$ cat config.mk
export PLATFORM = asap7
export DESIGN_NAME = gray_sum_accumulator
export DESIGN_NICKNAME = d
export VERILOG_FILES = /design/src/rtl/gray_sum_accumulator.sv
export SDC_FILE = /design/constraint.sdc
export NUM_CORES = 1
export LEC_CHECK = 0
export BUFFER_PORTS_ARGS = -buffer_cell BUFx2_ASAP7_75t_R
export CAP_MARGIN = 20
export CORE_MARGIN = 1
export CORE_UTILIZATION = 51
export CORNER = TC
export CTS_CLUSTER_DIAMETER = 20
export DETAILED_ROUTE_END_ITERATION = 8
export PLACE_DENSITY = 0.73
export SKIP_LAST_GASP = 1
export SYNTH_ARGS = -nofsm -noshare
export SYNTH_HDL_FRONTEND = slang
export SYNTH_SLANG_ARGS = --single-unit
$ cat constraint.sdc
# times in ps, capacitances in fF
create_clock -name clk -period 510 [get_ports clk]
set_input_delay 76.5 -clock clk [delete_from_list [all_inputs] [get_ports clk]]
set_output_delay 76.5 -clock clk [all_outputs]
set_load 5 [all_outputs]
$ cat src/rtl/gray_sum_accumulator.sv
// Gray-sum accumulator: sums 5-bit Gray samples into a saturating
// binary total and returns the result Gray-coded over valid/ready.
module gray_sum_accumulator #(
    parameter int ACC_W = 8
) (
    input  logic             clk,
    input  logic             rst,
    input  logic             start,
    input  logic [3:0]       num_samples,
    input  logic             in_valid,
    output logic             in_ready,
    input  logic [3:0]       gs,
    input  logic             gcout,
    output logic             acc_valid,
    input  logic             out_ready,
    output logic [ACC_W-1:0] acc_gray,
    output logic             acc_ovf,
    output logic             busy
);

    typedef enum logic [1:0] {
        IDLE  = 2'd0,
        ACCUM = 2'd1,
        DONE  = 2'd2
    } state_t;

    state_t state;
    state_t state_nxt;

    logic [ACC_W-1:0] acc_bin;
    logic [4:0]       count;
    logic [4:0]       target;

    logic [4:0]       samp_g;
    logic [4:0]       samp_b;
    logic [ACC_W:0]   sum;
    logic [ACC_W-1:0] sat_bin;
    logic             sat;
    logic             accept;
    logic [4:0]       count_inc;

    // Gray-to-binary of the 5-bit sample, MSB first
    always_comb begin
        samp_g    = {gcout, gs};
        samp_b    = '0;
        samp_b[4] = samp_g[4];
        for (int i = 3; i >= 0; i--) begin
            samp_b[i] = samp_b[i+1] ^ samp_g[i];
        end
    end

    // Saturating add of the zero-extended sample
    always_comb begin
        sum     = {1'b0, acc_bin} + {{(ACC_W-4){1'b0}}, samp_b};
        sat     = sum[ACC_W];
        sat_bin = sat ? {ACC_W{1'b1}} : sum[ACC_W-1:0];
    end

    assign accept    = in_valid & in_ready;
    assign count_inc = count + 5'd1;

    // State register
    always_ff @(posedge clk or posedge rst) begin
        if (rst) begin
            state <= IDLE;
        end else begin
            state <= state_nxt;
        end
    end

    // Next-state decode
    always_comb begin
        state_nxt = state;
        unique case (state)
            IDLE: begin
                if (start) begin
                    state_nxt = ACCUM;
                end
            end
            ACCUM: begin
                if (accept && count_inc == target) begin
                    state_nxt = DONE;
                end
            end
            DONE: begin
                if (out_ready) begin
                    state_nxt = IDLE;
                end
            end
            default: state_nxt = IDLE;
        endcase
    end

    // Outputs decoded from state only
    always_comb begin
        in_ready  = (state == ACCUM);
        acc_valid = (state == DONE);
        busy      = (state != IDLE);
    end

    // Datapath: run setup on start, accumulate on accept, hold otherwise
    always_ff @(posedge clk or posedge rst) begin
        if (rst) begin
            acc_bin  <= '0;
            acc_gray <= '0;
            acc_ovf  <= 1'b0;
            count    <= '0;
            target   <= '0;
        end else if (state == IDLE && start) begin
            acc_bin  <= '0;
            acc_gray <= '0;
            acc_ovf  <= 1'b0;
            count    <= '0;
            target   <= (num_samples == 4'd0) ? 5'd16 : {1'b0, num_samples};
        end else if (state == ACCUM && accept) begin
            acc_bin  <= sat_bin;
            acc_gray <= sat_bin ^ (sat_bin >> 1);
            acc_ovf  <= acc_ovf | sat;
            count    <= count_inc;
        end
    end

endmodule

After elaboration in Yosys (flattened, before gate mapping):

Cells that the tools add are included.
Widths: inputs -> output; s select.

* $add $sub $neg: 2
* multiply operators: 0
* divide/modulo/power cells: 0
* order comparisons: 0
* equal/unequal tests: 6
* shift operators: 0
* mux-type cells: 14
* bitwise operators: 7
* reduce and logical (&&, ||, !) cells: 8

Operators by type and width (number)
* $mux 8: 5
* $mux 5: 3
* $add 8x5->9: 1
* $xor 8x7->8: 1
* $mux 2: 3
* $pmux 2 s3: 1
* $add 5x1->5 const B: 1
* $eq 5x5->1: 1
* $logic_not 4->1: 1
* $ne 2x1->1 const B: 2
* $reduce_bool 2->1: 2
* $xor 1x1->1: 4
* $logic_and 1x1->1: 3
* $reduce_and 3->1: 1
* $eq 2x1->1 const B: 1
* $eq 2x2->1 const B: 1
* $logic_not 2->1: 1
* $mux 1: 2
* $ne 2x2->1 const B: 1
* $and 1x1->1: 1
* $or 1x1->1: 1

* flip-flop bits (word level): 29
* latch bits: 0
* RAM bits: 0
* ROM bits: 0
* bits of input ports: 14
* word-level logic and storage cells: 43
* memories kept: 0

Logic depth before layout (Yosys ltp):

Gate-level depths: netlist of run 1.

* depth after elaboration: 9
* mapped depth: 14
* depth with buffers taken out: 12

Worst setup path after synthesis of run 1:

Ideal clock, no wire load.

* path kind: input -> register
* start: input gs[2]
* end: register acc_ovf
* arrival: 463.9 ps
* data required time: 488.7 ps
* slack: 24.8 ps
* cell stages on the path: 14
* path through: XNOR2x2 > XNOR2x2 > OR3x1 > NAND2x1 > FAx1 > AO22x1 > AO21x1 > AO21x1 > AO21x1 > BUFx2 > OR3x1 > BUFx2 > OA21x2 > NOR2x1

* word-level cells in the longest chain between the ends: 7

Ends and longest elaborated chain
* start, declared: RTL line 12 `input logic [3:0] gs,`
* $xor 1x1->1 *: RTL line 48 `samp_b[i] = samp_b[i+1] ^ samp_g[i];`
* $xor 1x1->1 (2 in series): RTL line 48
* $add 8x5->9 *: RTL line 54 `sum = {1'b0, acc_bin} + {{(ACC_W-4){1'b0}}, samp_b};`
* $or 1x1->1 *: RTL line 118 `acc_ovf <= acc_ovf | sat;`
* $mux 1 *: RTL line 115 `end else if (state == ACCUM && accept) begin`
* $mux 1 *: RTL line 109 `end else if (state == IDLE && start) begin`
* end signal, assigned: RTL line 118
* end, declared: RTL line 17 `output logic acc_ovf,`

Every way passes the cells marked *; elsewhere a longest branch is shown, timed or not. The select of a mux whose other input is x is not followed.
A chain may end at the register's enable or synchronous reset.

Worst setup path after layout of run 1:

* start: input gs[1]
* end: register acc_ovf

* word-level cells in the longest chain between the ends: 6

Ends and longest elaborated chain (RTL line)
* $xor 1x1->1 *: 48
* $xor 1x1->1: 48
* $add 8x5->9 *: 54
* $or 1x1->1 *: 118
* $mux 1 *: 115
* $mux 1 *: 109

Marked as above.

==> results of run 1 <==
-- per-stage QoR --
step            util  hold slack, ps  instances
6_report       0.598            35.8        318
4_1_cts        0.598            33.6        318
3_5_place_dp   0.593            58.9        314
5_1_grt        0.598            34.0        318
2_1_floorplan      -            56.7        243
3_3_place_gp   0.593            58.9        314
-- power breakdown --
| group | internal, W | total [W] | switching [W] |
|---|---|---|---|
| registers | 0.000103 | 0.000136 | 0.0000326 |
| clock network | 0.00000699 | 0.0000266 | 0.0000196 |
| logic | 0.000162 | 0.000319 | 0.000156 |
-- layer usage --
| metal | vias up | routed length [um] | GRT usage | part of all wire |
|---|---|---|---|---|
| M7 | - | 0 | 0 | 0 |
| M6 | 0 | 0 | 0 | 0 |
| M1 | 788 | - | - | - |
| M5 | 0 | 22 | 0.0224 | 0.046 |
| M4 | 26 | 38 | 0.0190 | 0.080 |
| M2 | 1043 | 179 | 0.140 | 0.38 |
| M3 | 100 | 235 | 0.123 | 0.49 |
-- final cells by class --
| cell class | instances | area share |
|---|---|---|
| Inverter | 22 | 0.0278 |
| Multi-Input combinational cell | 153 | 0.518 |
| Timing Repair Buffer | 27 | 0.0576 |
| Sequential cell | 28 | 0.306 |
| Tap cell | 56 | 0.0471 |
| Clock buffer | 3 | 0.00631 |
| Tie cell | 28 | 0.0353 |
| Clock inverter | 1 | 0.00210 |
-- logic make-up after synthesis --
| kind of cell | Yosys count | share of synthesized area |
|---|---|---|
| AO/OA/AOI/OAI | 56 | 0.217 |
| XOR/XNOR | 26 | 0.137 |
| adder cells (fa/ha/maj) | 2 | 0.0110 |
| buffers and inverters | 34 | 0.0626 |
| flip-flops | 28 | 0.348 |
| other | 1 | 0.00143 |
| AND/OR/NAND/NOR | 69 | 0.223 |
-- cell usage in the layout, fill, tap and decap left out, types with 4 or more instances in the layout --
| cell | count |
|---|---|
| AND2x2 | 7 |
| NOR2x1 | 8 |
| OR2x2 | 6 |
| OAI21x1 | 7 |
| XNOR2x2 | 18 |
| XOR2x2 | 7 |
| NAND2x1 | 18 |
| INVx1 | 22 |
| TIEHIx1 | 28 |
| AO21x1 | 17 |
| OR3x1 | 12 |
| DFFASRHQNx1 | 28 |
| AO31x2 | 4 |
| OA21x2 | 14 |
| AND3x1 | 4 |
| BUFx2 | 28 |
| NAND3x1 | 8 |
-- synthesized netlist by cell type --
| library cell | number |
|---|---|
| AND4x1 | 2 |
| AOI21x1 | 3 |
| AND2x2 | 7 |
| AO31x2 | 4 |
| AO221x1 | 1 |
| TIEHIx1 | 1 |
| INVx1 | 22 |
| AOI221x1 | 1 |
| NOR2x1 | 8 |
| AND3x1 | 4 |
| BUFx6f | 1 |
| AND5x1 | 1 |
| AO22x1 | 1 |
| AO32x1 | 3 |
| OR5x1 | 2 |
| NAND2x1 | 18 |
| MAJx2 | 1 |
| OA21x2 | 14 |
| OAI21x1 | 7 |
| XNOR2x2 | 18 |
| FAx1 | 1 |
| OR2x2 | 6 |
| OA31x2 | 1 |
| XNOR2x1 | 1 |
| AO21x1 | 17 |
| NAND3x1 | 8 |
| OR3x1 | 12 |
| AOI22x1 | 2 |
| XOR2x2 | 7 |
| DFFASRHQNx1 | 28 |
| OA211x2 | 1 |
| OAI22x1 | 1 |
| BUFx2 | 11 |
| NOR3x1 | 1 |
-- registers in the layout, summed over array words and instances (netlist names) --
| name | cells |
|---|---|
| count | 5 |
| acc_bin | 7 |
| state | 2 |
| acc_ovf | 1 |
| acc_gray | 8 |
| target | 5 |
-- worst min-delay path: stages --
cell and delay (ps):
BUFx2 13, OR3x1 15, NAND2x1 8
-- path summary, 6_finish.rpt --
check	start	slack, ps	endpoint
worst max-delay path	gs[1]	70	acc_ovf
worst min-delay path	out_ready	36	state[1]
worst max register to register	acc_bin[0]	102	acc_ovf
worst min register to register	target[4]	56	target[4]
max in group asynchronous	rst	391	acc_gray[0]
min in group asynchronous	rst	73	acc_gray[6]
==> metrics.md, run 1 <==
| Metric | Value |
|---|---|
| WP buf/inv | `1` |
| Critical path arrival | `474 ps` |
| Area leader, netlist | `DFFASRHQNx1` |
| Share of post-route cells with drive strength above 1 | `0.344` |
| Critical Path RT | `around 540 ps` |
| Pre-CTS WS | `roughly 9.4 ps` |
| Top Ports | `26` |
| Area of the multi-input gates | `17.9 sq um` |
| Routed len/inst | `~1.5 um` |
| Final period util | `0.862` |
| GR Overflow Total | `0` |
| First-pass GRT wire length | `788 um` |
| Post-route ant nets | `0` |
| Max_cap viols | `0` |
| Largest net degree at the start of global routing | `29` |
| DRC Markers | `0` |
| Class of the worst hold path | `input port to flop` |
| CP max FO | `10` |
| Fmax | `2.27 GHz` |
| Placeable Area | `58.0 sq um` |
| GR Util All Layers | `0.0624` |
| Worst Hold Depth | `3` |
| CP Capture Type | `flop` |
| Syn_area_per_cell | `0.141 sq um` |
| CTS Hold Buffers Added | `0` |
| Yosys top cell area share | `0.348` |
| Die footprint | `94.8 sq um` |
| Root Buffer | `BUFx2` |
| Hpwl dp | `363 um` |
| Post-synthesis sequential area ratio | `0.348` |
| Fin worst setup slack | `70.2 ps` |
| Antenna cell count | `0` |
| Total power | `0.000481 W` |
| Pwr dens | `13900 nW/um^2` |
| Final setup TNS | `0 ps` |
| Final slew viol count | `0` |
| Clock Path Buffers | `2` |
| H-tree depth | `1` |
| Post-CTS Setup Bufs | `0` |
| # clock sinks | `28` |
| Initial Util | `0.526` |
| Die Ht | `9.74 um` |
| Row cnt | `28` |
| Pleak | `21.6 nW` |
| Slew margin rel. | `0.263` |
| TritonCTS clock tree | `done` |
| Worst Path Class, Setup | `input port to flop` |
| Maximum vdd drop | `roughly 2.4 mV` |
| Routability Congestion | `roughly 0.53` |
| Dominant cells by area after synthesis | `DFFASRHQNx1 35%, XNOR2x2 9.5%, NAND2x1 5.2%` |
| CP delay by family, top | `compound AO/OA/AOI/OAI gates` |
| Fillers | `305` |
| Setup Skew | `roughly 7 ps` |
| Syn. warnings | `1` |
| Setup crit start kind | `input port` |
| Die Width | `9.74 um` |
| Placed cell areas | `34.4 sq um` |
| Instance count on the critical path | `13` |
| Reg area | `10.6 sq um` |
| NumNets Final | `between 200 and 300` |
| Initial DRC count | `40` |
| Final wirelength | `475 um` |
| Vias in the first global route | `between 1500 and 2000` |
| CP Cell Sequence | `BUFx2, XNOR2x2, XNOR2x2, OR3x1, NAND2x1, FAx1, AO22x1, AO21x1, AO21x1, AO21x1, OR3x1, OA21x2, NOR2x1` |
| Unrepaired setup endpoints after global routing | `no` |
| CP most frequent cell | `AO21x1` |
| R2R depth | `10` |
| Critical path's slowest cell | `OR3x1` |
| Flops & latches, synth | `28` |
| IO buf count | `25` |
| Routed vias | `between 1500 and 2000` |
| TritonRoute pass-1 iters | `3` |
| Status | `complete, no violations` |
| Final setup violation count | `0` |
| Post-Syn Area | `30.5 sq um` |
| CP peak stage delay | `about 56 ps` |
| Number of buffers created by CTS | `3` |
| Area grow syn2layout | `13.6%` |
| Syn Inst Count | `216` |
| Worst-path clk slew | `49 ps` |
| Final hold vios | `0` |
| PostCTS Resize Cnt | `0` |
| Number of vias per cell | `around 6.2` |
| Netlist cell types | `34` |
| Design Area, Final | `34.7 sq um` |
| Clock latency on the worst-skew pair | `around 54 ps` |
| Worst-Margin Slew | `236 ps` |
| Final min period | `440 ps` |
No activity file was read; power rests on OpenSTA's default activity.
==> run 2, diff against run 1 <==
--- a/config.mk
+++ b/config.mk
@@ -7,7 +7,7 @@
 export LEC_CHECK = 0
 export BUFFER_PORTS_ARGS = -buffer_cell BUFx2_ASAP7_75t_R
 export CAP_MARGIN = 20
-export CORE_MARGIN = 1
+export CORE_MARGIN = 1.5
 export CORE_UTILIZATION = 51
 export CORNER = TC
 export CTS_CLUSTER_DIAMETER = 20
==> metrics.md, run 2 (synthesized netlist as in run 1, its figures left out) <==
| Metric | Value |
|---|---|
| Slew margin rel. | `0.261` |
| CP max FO | `10` |
| Pleak | `21.7 nW` |
| Clock Path Buffers | `2` |
| H-tree depth | `1` |
| Design Area, Final | `34.7 sq um` |
| Total power | `slightly below 0.0005 W` |
| FF-to-FF End | `acc_ovf` |
| Comb power frac | `0.657` |
| Class of the worst hold path | `input port to flop` |
| Final hold vios | `0` |
| Critical path arrival | `477 ps` |
| Area grow syn2layout | `13.7%` |
| Vias in the first global route | `1830` |
| Top Ports | `26` |
| Final period util | `0.872` |
| Critical Path RT | `542 ps` |
| Most frequent cells in the layout | `28 x DFFASRHQNx1, 28 x TIEHIx1, 28 x BUFx2, 22 x INVx1` |
| Root Buffer | `BUFx2` |
| Final setup violation count | `0` |
| Max_cap viols | `0` |
| Number of buffers created by CTS | `3` |
| Row cnt | `28` |
| Share of post-route cells with drive strength above 1 | `0.341` |
| TritonCTS clock tree | `done` |
| Worst Path Class, Setup | `input port to flop` |
| Reg power frac | `0.279` |
| CTS Hold Buffers Added | `0` |
| Post-route ant nets | `0` |
| PostCTS Resize Cnt | `0` |
| Status | `complete, no violations` |
| Die Ht | `10.7 um` |
| Final setup TNS | `0 ps` |
| Hpwl dp | `387 um` |
| Initial DRC count | `17` |
| Area of the multi-input gates | `17.9 sq um` |
| Clk pwr share | `0.063` |
| Setup Skew | `6.56 ps` |
| Pwr dens | `14100 nW/um^2` |
| CP Capture Type | `flop` |
| Switching share of power | `0.430` |
| TritonRoute pass-1 iters | `4` |
| Antenna cell count | `0` |
| Layout Utilization | `0.594` |
| CP startpoint | `gs[1]` |
| Reg area | `about 11 sq um` |
| R2R depth | `10` |
| GR Overflow Total | `0` |
| Largest net degree at the start of global routing | `29` |
| Die footprint | `~120 sq um` |
| IO buf count | `25` |
| Initial Util | `0.523` |
| Routed len/inst | `1.58 um` |
| Final wirelength | `500 um` |
| Max reg flops | `8` |
| Clock latency on the worst-skew pair | `52 ps` |
| Crit path to | `acc_ovf` |
| Placed cell count | `~310` |
| Final min period | `approximately 440 ps` |
| Routability Congestion | `0.529` |
| Worst-Margin Slew | `236 ps` |
| Unrepaired setup endpoints after global routing | `no` |
| Reg2reg setup slack | `98 ps` |
| Setup crit start kind | `input port` |
| Most flops, register | `acc_gray` |
| Routed vias | `2011` |
| Fmax | `about 2.2 GHz` |
| Die Width | `approximately 11 um` |
| Worst-path clk slew | `about 46 ps` |
| Placed cell areas | `34.3 sq um` |
| Final slew viol count | `0` |
| DRC Markers | `0` |
| Maximum vdd drop | `2.50 mV` |
| Number of vias per cell | `6.34` |
| Post-CTS Setup Bufs | `0` |
| Fillers | `about 340` |
| Largest regs | `acc_gray (8), acc_bin (7)` |
| NumNets Final | `277` |
| First-pass GRT wire length | `between 800 and 900 um` |
| Net switching power figure | `approximately 0.00021 W` |
| Critical R2R Launch | `acc_bin[0]` |
| Placeable Area | `58.4 sq um` |
| GR Util All Layers | `0.0540` |
| # clock sinks | `28` |
| Post-Layout Cell Count | `317` |
| Pint | `0.000278 W` |
run 2: worst min path at each step:
stage,start,end,slack [ps],cells after the start
global route,num_samples[3],target[3],36,2
floorplan,target[4],target[4],57,1
global placement,target[4],target[4],59,1
finish,out_ready,state[1],38,3
detailed placement,target[4],target[4],59,1
CTS,out_ready,state[1],37,3
run 2: layer usage:
metal  routed length (um)  vias up  global-route usage
M1                      -      786                   -
M2                    191     1107               0.124
M3                    246       99               0.109
M4                     38       19              0.0168
M5                     22        0              0.0125
M6                      0        0                   0
M7                      0        -                   0
run 2: cell type report:
cell class	count	area share
multi-input cells	153	0.517
well taps	56	0.0471
repair buffers	26	0.0551
flip-flops and latches	28	0.306
inverters	22	0.0277
tie cells	28	0.0353
clock buffers	4	0.0113
run 2: metrics by stage:
stage / hold WS, ps / worst slack (ps)
2_1_floorplan: 56.7 / 24.8
3_3_place_gp: 59.1 / 13.2
3_5_place_dp: 59.4 / 4.60
4_1_cts: 36.8 / 65.4
5_1_grt: 35.9 / 54.7
6_report: 38.4 / 65.4
run 2: worst max-delay path: stages:
cell and delay, ps:
BUFx2 21, XNOR2x2 33, XNOR2x2 39, OR3x1 39, NAND2x1 22, FAx1 28
AO22x1 35, AO21x1 30, AO21x1 25, AO21x1 24, OR3x1 55, OA21x2 38
NOR2x1 10
run 2: power groups by stage:
stage	clock, W	sequential [W]	combinational, W
finish	0.0000310	0.000136	0.000321
global route	0.0000335	0.000139	0.000335
CTS	0.0000318	0.000137	0.000322
detailed placement	0	0.000139	0.000321
global placement	0	0.000139	0.000318
floorplan	0	0.000130	0.000296
==> run 3, diff against run 2 <==
--- a/config.mk
+++ b/config.mk
@@ -5,6 +5,7 @@
 export SDC_FILE = /design/constraint.sdc
 export NUM_CORES = 1
 export LEC_CHECK = 0
+export ABC_AREA = 1
 export BUFFER_PORTS_ARGS = -buffer_cell BUFx2_ASAP7_75t_R
 export CAP_MARGIN = 20
 export CORE_MARGIN = 1.5
==> metrics.md, run 3 <==
| Metric | Value |
|---|---|
| Die footprint | `112 sq um` |
| Unrepaired setup endpoints after global routing | `no` |
| # clock sinks | `28` |
| Reg2reg setup slack | `174 ps` |
| IO buf count | `25` |
| Routability Congestion | `0.526` |
| Worst-path clk slew | `50 ps` |
| Max_cap viols | `0` |
| Post-synth top cells | `45 x INVx1, 28 x DFFASRHQNx1, 24 x NOR2x1` |
| Critical R2R Launch | `acc_bin[3]` |
| Fillers | `334` |
| Routed vias | `~2000` |
| Top Ports | `26` |
| Routed len/inst | `1.55 um` |
| Yosys top cell area share | `0.361` |
| Syn. warnings | `1` |
| Post-synthesis compound-gate area fraction | `0.257` |
| Layout Utilization | `0.616` |
| Clock Path Buffers | `2` |
| Worst Path Class, Setup | `input port to flop` |
| Final slew viol count | `0` |
| R2R depth | `10` |
| Number of vias per cell | `6.01` |
| NumNets Final | `294` |
| Number of buffers created by CTS | `3` |
| Final setup violation count | `0` |
| WHS | `35.1 ps` |
| Status | `complete, no violations` |
| Final hold vios | `0` |
| Fmax | `around 2.5 GHz` |
| Setup Skew | `6.71 ps` |
| Post-synthesis simple-gate area fraction | `0.194` |
| Area share of fa/ha/maj cells after synthesis | `0.0119` |
| XOR/XNOR Fraction of Synth Area | `0.0928` |
| FF-to-FF End | `acc_gray[0]` |
| Post-Syn Area | `29.4 sq um` |
| Comb power frac | `0.653` |
| Final min period | `403 ps` |
| Initial Util | `0.533` |
| Most frequent cells in the layout | `45 x INVx1, 28 x DFFASRHQNx1, 28 x TIEHIx1, 28 x BUFx2, 24 x NOR2x1` |
| Vias in the first global route | `1979` |
| CP Capture Type | `flop` |
| Post-CTS Setup Bufs | `0` |
| Initial DRC count | `38` |
| First-pass GRT wire length | `871 um` |
| Final wirelength | `516 um` |
| Largest family of logic cells by synthesized area | `compound AO/OA/AOI/OAI gates` |
| Pleak | `20.9 nW` |
| Worst Hold Depth | `3` |
| Syn_area_per_cell | `0.131 sq um` |
| PostCTS Resize Cnt | `0` |
| TritonCTS clock tree | `done` |
| Most frequent cell after synthesis | `INVx1` |
| Dominant cells by area after synthesis | `DFFASRHQNx1 36%, OAI21x1 7.5%, NOR2x1 7.1%` |
| Fin worst setup slack | `107 ps` |
| Root Buffer | `BUFx2` |
| Largest regs | `acc_gray (8), acc_bin (7)` |
| Final setup TNS | `0 ps` |
| Post-route ant nets | `0` |
| Pint | `0.000225 W` |
| DRC Markers | `0` |
| Switching share of power | `0.467` |
| Placeable Area | `55.1 sq um` |
| Area grow syn2layout | `15.6%` |
| M2 WL | `177 um` |
| Worst-Margin Slew | `239 ps` |
| Clk pwr share | `0.063` |
| Post-synthesis sequential area ratio | `0.361` |
| Die Width | `10.6 um` |
| Hold Path Origin | `num_samples[3]` |
| M4 Wirelength | `35 um` |
| CTS Hold Buffers Added | `0` |
| Most flops, register | `acc_gray` |
| Hold Crit Endpoint | `target[3]` |
| CP max FO | `7` |
| TritonRoute pass-1 iters | `2` |
| Reg power frac | `0.284` |
| GR Util All Layers | `0.0593` |
| Clock latency on the worst-skew pair | `between 50 and 60 ps` |
| Share of post-route cells with drive strength above 1 | `0.219` |
| Antenna cell count | `0` |
| GR Overflow Total | `0` |
| Pwr dens | `about 12000 nW/um^2` |
| Die Ht | `10.6 um` |
| Net switching power figure | `0.000197 W` |
| Row cnt | `27` |
| M3 wire length | `about 290 um` |
| Area leader, netlist | `DFFASRHQNx1` |
| Main flop type after synthesis | `DFFASRHQNx1` |
| Maximum vdd drop | `2.71 mV` |
| Hpwl dp | `425 um` |
| Pre-CTS WS | `between 50 and 60 ps` |
| Final period util | `0.791` |
| Async SR Flop Fraction | `1.00` |
| Critical Path RT | `547 ps` |
| Syn Inst Count | `about 230` |
| Commonest non-fill, non-tap cell in the layout | `INVx1` |
| Class of the worst hold path | `input port to flop` |
| Critical path arrival | `440 ps` |
| H-tree depth | `1` |
| Max reg flops | `8` |
| Flops & latches, synth | `28` |
| Largest net degree at the start of global routing | `29` |
| Setup crit start kind | `input port` |
| Netlist cell types | `26` |
| Slew margin rel. | `0.254` |
run 3: worst max path at each step:
| stage | cells after the start | start | endpoint |
|---|---|---|---|
| floorplan | 14 | gcout | acc_gray[3] |
| global placement | 14 | gcout | acc_gray[2] |
| detailed placement | 13 | gcout | acc_gray[0] |
| CTS | 13 | gcout | acc_gray[0] |
| global route | 14 | gcout | acc_gray[2] |
| finish | 13 | gcout | acc_gray[0] |
run 3: routing by layer:
layer,vias up,GRT usage,part of all wire
M1,804,-,-
M3,99,0.135,0.56
M6,0,0,0
M5,0,0.0142,0.029
M4,23,0.0130,0.068
M7,-,0,0
M2,1068,0.121,0.34
run 3: cell type report:
class	count	area, sq um	share of cell area
Tap cell	54	1.57	0.0464
Multi-Input combinational cell	146	16.3	0.480
Sequential cell	28	10.6	0.312
Timing Repair Buffer	26	1.91	0.0562
Clock buffer	3	0.219	0.00644
Clock inverter	1	0.0729	0.00215
Tie cell	28	1.22	0.0361
Inverter	46	2.04	0.0601
run 3: power groups by stage:
| stage | clock (W) | sequential [W] | combinational (W) |
|---|---|---|---|
| final | 0.0000268 | 0.000120 | 0.000276 |
| after global routing | 0.0000295 | 0.000122 | 0.000290 |
| after CTS | 0.0000273 | 0.000120 | 0.000277 |
| after detailed placement | 0 | 0.000122 | 0.000277 |
| after global placement | 0 | 0.000122 | 0.000274 |
| after floorplan | 0 | 0.000119 | 0.000243 |
run 3: kinds of logic (layout without fill, tap and decap cells):
kind of cell / after synthesis / after routing
buf+inv: 50 / 76
xor+xnor: 17 / 17
compound gates: 65 / 65
flops: 28 / 28
other cells: 1 / 28
fa+ha+maj: 2 / 2
simple gates: 62 / 62
run 3: worst max-delay path: stages:
cell	delay, ps
BUFx2	26
XOR2x2	41
NAND2x1	26
AOI21x1	22
OAI21x1	20
AOI21x1	20
FAx1	33
INVx1	18
AO21x2	31
AOI21x1	36
NAND2x1	27
XOR2x2	40
AO22x2	20
run 3: through the flow:
step	std cells	total power [W]	area, sq um
after floorplan	252	0.000362	30.6
after global placement	328	0.000396	33.7
after detailed placement	328	0.000399	33.7
after CTS	332	0.000425	34.0
after global routing	332	0.000442	34.0
final	332	0.000422	34.0
